File: config.mk
export PLATFORM = asap7
export DESIGN_NAME = crypt_ctrl
export DESIGN_NICKNAME = d
export VERILOG_FILES = /design/src/rtl/crypt_pkg.sv /design/src/rtl/word_pack.sv /design/src/rtl/crypt_ctrl.sv
export SDC_FILE = /design/constraint.sdc
export NUM_CORES = 1
export LEC_CHECK = 0
export ABC_AREA = 1
export BUFFER_PORTS_ARGS = -buffer_cell BUFx4_ASAP7_75t_R
export CAP_MARGIN = 15
export CELL_PAD_IN_SITES_DETAIL_PLACEMENT = 1
export CELL_PAD_IN_SITES_GLOBAL_PLACEMENT = 1
export CORE_AREA = 1 1 22.2 22.4
export CORNER = BC
export CTS_CLUSTER_SIZE = 12
export DETAILED_ROUTE_END_ITERATION = 10
export DIE_AREA = 0 0 23.2 23.4
export PLACE_DENSITY_LB_ADDON = 0.1
export SYNTH_ARGS = -nofsm -noshare
export SYNTH_HDL_FRONTEND = slang
export SYNTH_HIERARCHICAL = 1
export SYNTH_MINIMUM_KEEP_SIZE = 0
export SYNTH_SLANG_ARGS = --single-unit
File: constraint.sdc
# times in ps, capacitances in fF
create_clock -name HCLK -period 278 [get_ports HCLK]
set_input_delay 41.7 -clock HCLK [delete_from_list [all_inputs] [get_ports HCLK]]
set_output_delay 41.7 -clock HCLK [all_outputs]
set_load 0.5 [all_outputs]
File: src/rtl/crypt_pkg.sv
// Shared constants for the crypt_ctrl block-cipher sequencer: FSM state
// encodings, status bit positions and the default round count.
package crypt_pkg;
  localparam int ROUNDS_DEF = 16;

  localparam logic [3:0] S_IDLE   = 4'd0;
  localparam logic [3:0] S_KEY0   = 4'd1;
  localparam logic [3:0] S_KEY1   = 4'd2;
  localparam logic [3:0] S_FETCH0 = 4'd3;
  localparam logic [3:0] S_FETCH1 = 4'd4;
  localparam logic [3:0] S_LOAD   = 4'd5;
  localparam logic [3:0] S_ROUND  = 4'd6;
  localparam logic [3:0] S_STORE0 = 4'd7;
  localparam logic [3:0] S_STORE1 = 4'd8;

  localparam int ST_BUSY  = 0;
  localparam int ST_KEYV  = 1;
  localparam int ST_MODE  = 2;
  localparam int ST_OVR   = 3;
  localparam int ST_CONF  = 4;
  localparam int ST_NOKEY = 5;
endpackage

File: src/rtl/word_pack.sv
// Assembles two FIFO pops into one double-width register: the first pop
// lands in the upper half, the second in the lower half. Holds otherwise.
module word_pack #(
  parameter int WORD_W = 32
) (
  input  logic                HCLK,
  input  logic                HRESET,
  input  logic                en,
  input  logic                lower,
  input  logic [WORD_W-1:0]   word,
  output logic [2*WORD_W-1:0] data
);
  logic [2*WORD_W-1:0] data_q, data_d;

  always_comb begin
    data_d = data_q;
    if (en) begin
      if (lower) data_d[WORD_W-1:0]        = word;
      else       data_d[2*WORD_W-1:WORD_W] = word;
    end
  end

  always_ff @(posedge HCLK or posedge HRESET) begin
    if (HRESET) data_q <= '0;
    else        data_q <= data_d;
  end

  assign data = data_q;
endmodule

File: src/rtl/crypt_ctrl.sv
// Sequencer between receive/transmit word FIFOs and an external round
// datapath: loads keys, fetches blocks, steps rounds, stores results.
module crypt_ctrl
  import crypt_pkg::*;
#(
  parameter int ROUNDS = ROUNDS_DEF,
  parameter int WORD_W = 32
) (
  input  logic                HCLK,
  input  logic                HRESET,
  input  logic                is_encrypt_pulse,
  input  logic                is_decrypt_pulse,
  input  logic                key_in,
  input  logic                status_clr,
  input  logic                rcv_fifo_empty,
  input  logic [WORD_W-1:0]   rcv_data,
  output logic                rcv_deq,
  input  logic                tx_fifo_full,
  output logic                tx_enq,
  output logic [WORD_W-1:0]   tx_data,
  output logic                key_load,
  output logic [2*WORD_W-1:0] key_data,
  output logic                dp_load,
  output logic [2*WORD_W-1:0] dp_block,
  output logic                dp_step,
  output logic [3:0]          dp_round,
  output logic                dp_decrypt,
  input  logic [2*WORD_W-1:0] dp_result,
  output logic [7:0]          status
);
  localparam logic [3:0] LAST_RND = 4'(ROUNDS - 1);

  logic [3:0] state_q, state_d, rnd_q, rnd_d;
  logic       key_valid_q, key_valid_d, mode_q, mode_d, key_load_q, key_load_d;
  logic       no_key_q, no_key_d, conflict_q, conflict_d, overrun_q, overrun_d;
  logic       set_nokey, set_conf, set_ovr;
  logic       fetching, pop, push, any_pulse, busy;

  assign busy      = (state_q != S_IDLE);
  assign any_pulse = is_encrypt_pulse | is_decrypt_pulse;
  assign fetching  = (state_q == S_KEY0) | (state_q == S_KEY1) |
                     (state_q == S_FETCH0) | (state_q == S_FETCH1);
  assign pop       = fetching & ~rcv_fifo_empty;
  assign push      = ((state_q == S_STORE0) | (state_q == S_STORE1)) & ~tx_fifo_full;

  word_pack #(.WORD_W(WORD_W)) u_key_pack (
    .HCLK(HCLK), .HRESET(HRESET),
    .en(pop & ((state_q == S_KEY0) | (state_q == S_KEY1))),
    .lower(state_q == S_KEY1), .word(rcv_data), .data(key_data)
  );

  word_pack #(.WORD_W(WORD_W)) u_blk_pack (
    .HCLK(HCLK), .HRESET(HRESET),
    .en(pop & ((state_q == S_FETCH0) | (state_q == S_FETCH1))),
    .lower(state_q == S_FETCH1), .word(rcv_data), .data(dp_block)
  );

  always_comb begin
    state_d     = state_q;
    rnd_d       = rnd_q;
    key_valid_d = key_valid_q;
    mode_d      = mode_q;
    key_load_d  = 1'b0;
    set_nokey   = 1'b0;
    set_conf    = 1'b0;
    set_ovr     = 1'b0;
    case (state_q)
      S_IDLE: begin
        // key_in has priority; a pulse arriving alongside it is dropped
        if (key_in) begin
          state_d = S_KEY0;
          set_ovr = any_pulse;
        end else if (is_encrypt_pulse && is_decrypt_pulse) begin
          set_conf = 1'b1;
        end else if (any_pulse) begin
          if (key_valid_q) begin
            state_d = S_FETCH0;
            mode_d  = is_decrypt_pulse;
          end else begin
            set_nokey = 1'b1;
          end
        end
      end
      S_KEY0:   if (pop) state_d = S_KEY1;
      S_KEY1: if (pop) begin
        state_d     = S_IDLE;
        key_load_d  = 1'b1;
        key_valid_d = 1'b1;
      end
      S_FETCH0: if (pop) state_d = S_FETCH1;
      S_FETCH1: if (pop) state_d = S_LOAD;
      S_LOAD: begin
        state_d = S_ROUND;
        rnd_d   = 4'd0;
      end
      S_ROUND: begin
        if (rnd_q == LAST_RND) begin
          rnd_d   = 4'd0;
          state_d = S_STORE0;
        end else begin
          rnd_d = rnd_q + 4'd1;
        end
      end
      S_STORE0: if (push) state_d = S_STORE1;
      S_STORE1: if (push) state_d = S_IDLE;
      default:  state_d = S_IDLE;
    endcase
    if (busy && (any_pulse || key_in)) set_ovr = 1'b1;
    // set events win over a same-cycle clear
    no_key_d   = (no_key_q   & ~status_clr) | set_nokey;
    conflict_d = (conflict_q & ~status_clr) | set_conf;
    overrun_d  = (overrun_q  & ~status_clr) | set_ovr;
  end

  always_ff @(posedge HCLK or posedge HRESET) begin
    if (HRESET) begin
      state_q     <= S_IDLE;
      rnd_q       <= 4'd0;
      key_valid_q <= 1'b0;
      mode_q      <= 1'b0;
      key_load_q  <= 1'b0;
      no_key_q    <= 1'b0;
      conflict_q  <= 1'b0;
      overrun_q   <= 1'b0;
    end else begin
      state_q     <= state_d;
      rnd_q       <= rnd_d;
      key_valid_q <= key_valid_d;
      mode_q      <= mode_d;
      key_load_q  <= key_load_d;
      no_key_q    <= no_key_d;
      conflict_q  <= conflict_d;
      overrun_q   <= overrun_d;
    end
  end

  always_comb begin
    tx_data = '0;
    if (state_q == S_STORE0)      tx_data = dp_result[2*WORD_W-1:WORD_W];
    else if (state_q == S_STORE1) tx_data = dp_result[WORD_W-1:0];
    status           = 8'h00;
    status[ST_BUSY]  = busy;
    status[ST_KEYV]  = key_valid_q;
    status[ST_MODE]  = mode_q;
    status[ST_OVR]   = overrun_q;
    status[ST_CONF]  = conflict_q;
    status[ST_NOKEY] = no_key_q;
  end

  assign rcv_deq    = pop;
  assign tx_enq     = push;
  assign key_load   = key_load_q;
  assign dp_load    = (state_q == S_LOAD);
  assign dp_step    = (state_q == S_ROUND);
  assign dp_round   = mode_q ? (LAST_RND - rnd_q) : rnd_q;
  assign dp_decrypt = mode_q;
endmodule

Yosys cells after proc, flatten, opt, wreduce, memory -nomap -nowiden
Index checks and enable logic that the tools add are counted.
Cells by class
  div/mod/pow operators: 0
  bitwise operators: 23
  add/sub/neg operators: 2
  multiply operators: 0
  shift operators: 0
  eq/ne operators: 19
  reduce and logical (&&, ||, !) cells: 13
  mux-type cells: 30
  magnitude comparators: 0
Operators by type and width (count)
  32-bit two-way mux: 2
  4-bit two-way mux: 13
  4-bit one-hot mux with 9 select lines: 1
  4-bit by 3-bit equality test with 1-bit output, second input constant: 4
  1-bit two-way mux: 13
  2-bit != test, second input constant: 6
  10-bit AND reduction: 1
  2-bit AND reduction: 5
  3-bit != test, second input constant: 3
  1-bit OR: 9
  4-bit by 2-bit equality test with 1-bit output, second input constant: 2
  4-bit equality test, second input constant: 2
  4-bit one-hot mux with 2 select lines: 1
  1-bit AND: 7
  1-bit inverter: 7
  5-bit AND reduction: 1
  4-bit by 1-bit adder with 4-bit output, second input constant: 1
  4-bit by 1-bit equality test with 1-bit output, second input constant: 1
  4-bit zero test: 1
  4-bit nonzero test: 1
  4-bit subtractor, first input constant: 1
  1-bit logical AND: 2
  2-bit by 1-bit != test with 1-bit output, second input constant: 1
  2-bit nonzero test: 1
  1-bit logical OR: 1
Storage, ports and cells
  register bits after elaboration: 142
  memory bits (read-only): 0
  memories: 0
  latch bits: 0
  RAM bits: 0
  input bits: 104

Depth between registers and ports, before layout
  depth in word-level cells: 7
  depth in mapped cells: 9

By module
Netlist, hierarchy kept.
Modules (own cells, without submodules)
  word_pack: times used 2, cells an instance 384, area an instance 55.943 sq um, sequential area each 24.261 sq um
  crypt_ctrl: times used 1, cells an instance 177, area an instance 21.228 sq um, sequential area each 5.307 sq um

Worst setup path after synthesis
Ideal clock, no wire load.
  kind: reg-to-reg
  from: reg state_q[3]
  to: reg u_blk_pack.data_q[32] (netlist: u_blk_pack/data[32])
  buffers on the path: 2
  slack: 59.9 ps
  cell stages (with the launch flop): 10
  period minus slack after synthesis: 218.1 ps
  data arrival time: 203.1 ps
  setup time: 15.0 ps
  required time: 263.0 ps
  cell sequence: DFFASRHQNx1 > INVx3 > NOR2x2 > AOI22x1 > NOR2x1 > BUFx6f > INVx2 > BUFx3 > OAI21x1 > NAND2x1
On the way
  word-level cells in the longest chain between the ends: 7
RTL lines
  from (decl): line crypt_ctrl.sv:33  | logic [3:0] state_q, state_d, rnd_q, rnd_d;
  from (signal assigned): line crypt_ctrl.sv:126  | state_q <= state_d;
  4-bit by 1-bit equality test with 1-bit output or 4-bit by 2-bit equality test with 1-bit output (tied branches): line crypt_ctrl.sv:41  | assign fetching = (state_q == S_KEY0) | (state_q == S_KEY1) |
  1-bit OR (2 in series): line crypt_ctrl.sv:41
  1-bit OR: line crypt_ctrl.sv:42  | (state_q == S_FETCH0) | (state_q == S_FETCH1);
  1-bit AND: line crypt_ctrl.sv:43  | assign pop = fetching & ~rcv_fifo_empty;
  1-bit AND: line crypt_ctrl.sv:54  | .en(pop & ((state_q == S_FETCH0) | (state_q == S_FETCH1))),
  2-bit AND reduction (no line) *
  to (signal assigned): line word_pack.sv:25  | else data_q <= data_d;
  to (decl): line word_pack.sv:13  | logic [2*WORD_W-1:0] data_q, data_d;
Mark *: on every way between the ends. The rest lies on a longest branch, timed or not.
A chain may end at the register's enable or synchronous reset.

Worst setup path after layout
  from: reg state_q[3]
  to: out tx_data[27]
On the way
  word-level cells in the longest chain between the ends: 3
RTL lines
  4-bit equality test: line crypt_ctrl.sv:140  | else if (state_q == S_STORE1) tx_data = dp_result[WORD_W-1:0];
  32-bit two-way mux: line crypt_ctrl.sv:140
  32-bit two-way mux *: line crypt_ctrl.sv:139  | if (state_q == S_STORE0) tx_data = dp_result[2*WORD_W-1:WORD_W];
  to (decl): line crypt_ctrl.sv:20  | output logic [WORD_W-1:0] tx_data,
Marks and branches as above.

==> run summary <==
outcome: complete, no violations
global-route wire length before repair: 5680 um
routed wire length: 3730 um
relative slew slack: 64.2%
Crit. End Element: output pin
Ports: 282
htree depth: 4
clock slew at reported path FFs: 12 ps
die area: 543 um^2
# rows: 78
Slew @ Worst Pin: 115 ps
number of synthesized register bits: 142
clock skew: 3.02 ps
Initial Util: 29.9%
DRT iter0 DRCs: 173
Remaining DRCs: 0
diodes inserted: 0
vias: 9794
most common cell after layout, fill and taps aside: BUFx4
most frequent cells in the layout: BUFx4 (280), INVx1 (212), NAND2x1 (145), DFFASRHQNx1 (142), TIEHIx1 (142)
Final HPWL DP: 2800 um
startpoint types: flop
layout overhead on the synthesized area: 33.2%
area share of the largest cell type after synthesis: 40.4%
Clock Tree Root: BUFx4
Critical Path RT: 236 ps
final global-route overflow total: 0
slowest stage delay, CP: 48 ps
RSZ-0062 raised after global routing: true
Slowest cell on crit path: DFFASRHQNx1
Fmax achieved: 3.68 GHz
post-synthesis instance total: 945
GP Congestion: 0.570
final setup TNS: 0 ps
Leakage Power: 95.5 nW
Final setup viols: 0
Synth area leaders: DFFASRHQNx1 (40%), NAND3x1 (16%), NAND2x1 (9.6%), INVx1 (7.0%), OAI21x1 (6.3%)
Core Area: 446 um^2
Hold WC Path Type: input port to flop
area leader, netlist: DFFASRHQNx1
Final Max Slew Viols: 0
worst setup margin: 6.46 ps
Crit Path Class: flop to output pin
Max Cap Viol: 0
CTS Buffer Depth: 2
routed wire length per instance: 2.38 um
DR pass1 iterations: 4
Die Wd: 23.2 um
clk sinks: 142
sequential fraction of the synthesis area: 40.4%
Synth Warn #: 34
Netlist cell types: 32
DR vias/cell: 6.25
Post-layout nets: 1504
Filler cells: 2754
final hold violation count: 0
Synth Cell Area: 133 um^2
Num CTS Buffers: 17
maximum VDD drop: 6.78 mV
min Tclk post-route: 272 ps
worst-path fanout max: 34
PwrDens: 29500 nW/um^2
CTS tree: built
Final ANT Viol Nets: 0
worst skew pair latency: 65 ps
final cycle utilization of the critical path: 97.7%
largest net degree at the start of global routing: 36
share of layout cells above drive strength 1: 31.0%
Total GRT Usage: 8.50%
Die H: 23.4 um
Critical Path AT: 230 ps
port buffer count: 279
r2r setup slk: 25 ps
vias in the first global route: 9729
Place WS: 25.9 ps
syn avg cell area: 0.141 um^2
crit-path cells: INVx3, NAND2x1, NOR2x1, BUFx6f, AO32x1, BUFx4
==> through the flow <==
step | instance area (um^2) | hold slack [ps] | utilization [%] | total power [mW] | instances
global placement | 168 | 39.4 | 37.7 | 4.39 | 1489
finish | 177 | 8.81 | 39.8 | 5.23 | 1568
global route | 177 | 2.47 | 39.8 | 5.48 | 1568
floorplan | 139 | 37.0 | - | 3.50 | 1085
CTS | 177 | 0.472 | 39.6 | 5.28 | 1562
detailed placement | 168 | 39.4 | 37.7 | 4.40 | 1489
==> critical path, delay by kind of cell (launching register included) <==
kind / cells / cell delay (ps)
buf+inv: 3 / 49
flops: 1 / 48
compound gates: 1 / 32
simple gates: 2 / 24
==> worst paths after layout <==
check                                                  end  depth (start not counted)                   start
max reg2reg                u_blk_pack/data[22]$_DFFE_PP0P_                         11  state_q[3]$_DFFE_PP0P_
min                                     key_load$_DFF_PP0_                          3          rcv_fifo_empty
min in group asynchronous  u_key_pack/data[28]$_DFFE_PP0P_                          3                  HRESET
max                                            tx_data[27]                          6  state_q[3]$_DFFE_PP0P_
min reg2reg                           conflict_q$_DFF_PP0_                          1    conflict_q$_DFF_PP0_
max in group asynchronous  u_key_pack/data[13]$_DFFE_PP0P_                          4                  HRESET
==> logic make-up (layout without fill, tap and decap cells) <==
logic type                count (synthesis)  count (layout)  synth area share [%]
DFF                                     142             142                  40.4
and+or+nand+nor                         312             312                  28.4
other                                     4             144                 0.131
AOI/OAI and AO/OA                       186             186                  16.2
xor gates and xnor gates                  4               4                 0.482
buffers and inverters                   297             624                  14.4
==> layout make-up <==
type | count | area [um^2] | share of cell area (%)
Clock inverter | 3 | 0.233 | 0.132
Clock buffer | 28 | 5.10 | 2.88
Timing Repair Buffer | 369 | 37.0 | 20.9
Multi-Input combinational cell | 502 | 60.2 | 34.0
Sequential cell | 142 | 53.8 | 30.4
Tap cell | 156 | 4.55 | 2.57
Inverter | 224 | 10.1 | 5.68
Tie cell | 144 | 6.30 | 3.55
==> sequential cells by signal, indices dropped and copies added, names as in the netlist <==
signal           cells
key_load             1
state_q              4
dp_decrypt           1
rnd_q                4
overrun_q            1
u_key_pack/data     64
key_valid_q          1
no_key_q             1
conflict_q           1
u_blk_pack/data     64
==> layer usage <==
| layer | vias to the layer above | part of all wire (%) | global-route usage [%] | routed length [um] |
|---|---|---|---|---|
| M2 | 5456 | 40 | 18.9 | 1500 |
| M5 | 0 | 5.9 | 3.56 | 220 |
| M4 | 208 | 6.6 | 3.45 | 245 |
| M7 | - | 0 | 0 | 0 |
| M3 | 421 | 47 | 16.1 | 1760 |
| M1 | 3709 | - | - | - |
| M6 | 0 | 0 | 0 | 0 |
==> power by group <==
group | internal (mW) | switching [mW] | total (mW)
Sequential | 1.29 | 0.221 | 1.51
Clock | 0.505 | 0.313 | 0.818
Combinational | 1.31 | 1.58 | 2.90
Total | 3.11 | 2.12 | 5.23
==> timing repair <==
action / 4_1_cts / 5_1_grt
resized for setup: 2 / 4
hold endpoints to repair: 130 / 5
setup endpoints to repair: 33 / 33
pin swaps: 1 / 5
hold buffers: 34 / 1
cloned: 0 / 0
setup buffers: 8 / 5
==> cells in the mapped netlist <==
| library cell | count |
|---|---|
| DFFASRHQNx1 | 142 |
| OR2x2 | 1 |
| OR4x1 | 1 |
| OAI21x1 | 72 |
| AOI22x1 | 1 |
| OA21x2 | 4 |
| AND2x2 | 2 |
| BUFx5 | 2 |
| NAND3x1 | 136 |
| AO32x1 | 35 |
| NOR2x1 | 15 |
| INVx2 | 5 |
| TIELOx1 | 1 |
| INVx3 | 3 |
| BUFx4f | 4 |
| BUFx12f | 12 |
| AO21x1 | 4 |
| AO221x1 | 1 |
| INVx4 | 2 |
| XOR2x2 | 4 |
| BUFx3 | 22 |
| AND3x1 | 2 |
| AO21x2 | 1 |
| BUFx4 | 2 |
| BUFx6f | 12 |
| BUFx2 | 19 |
| TIEHIx1 | 3 |
| INVx1 | 214 |
| AOI21x1 | 68 |
| NOR2x2 | 4 |
| NAND2x1 | 146 |
| NAND2x2 | 5 |
No activity file was read; power rests on OpenSTA's default activity.
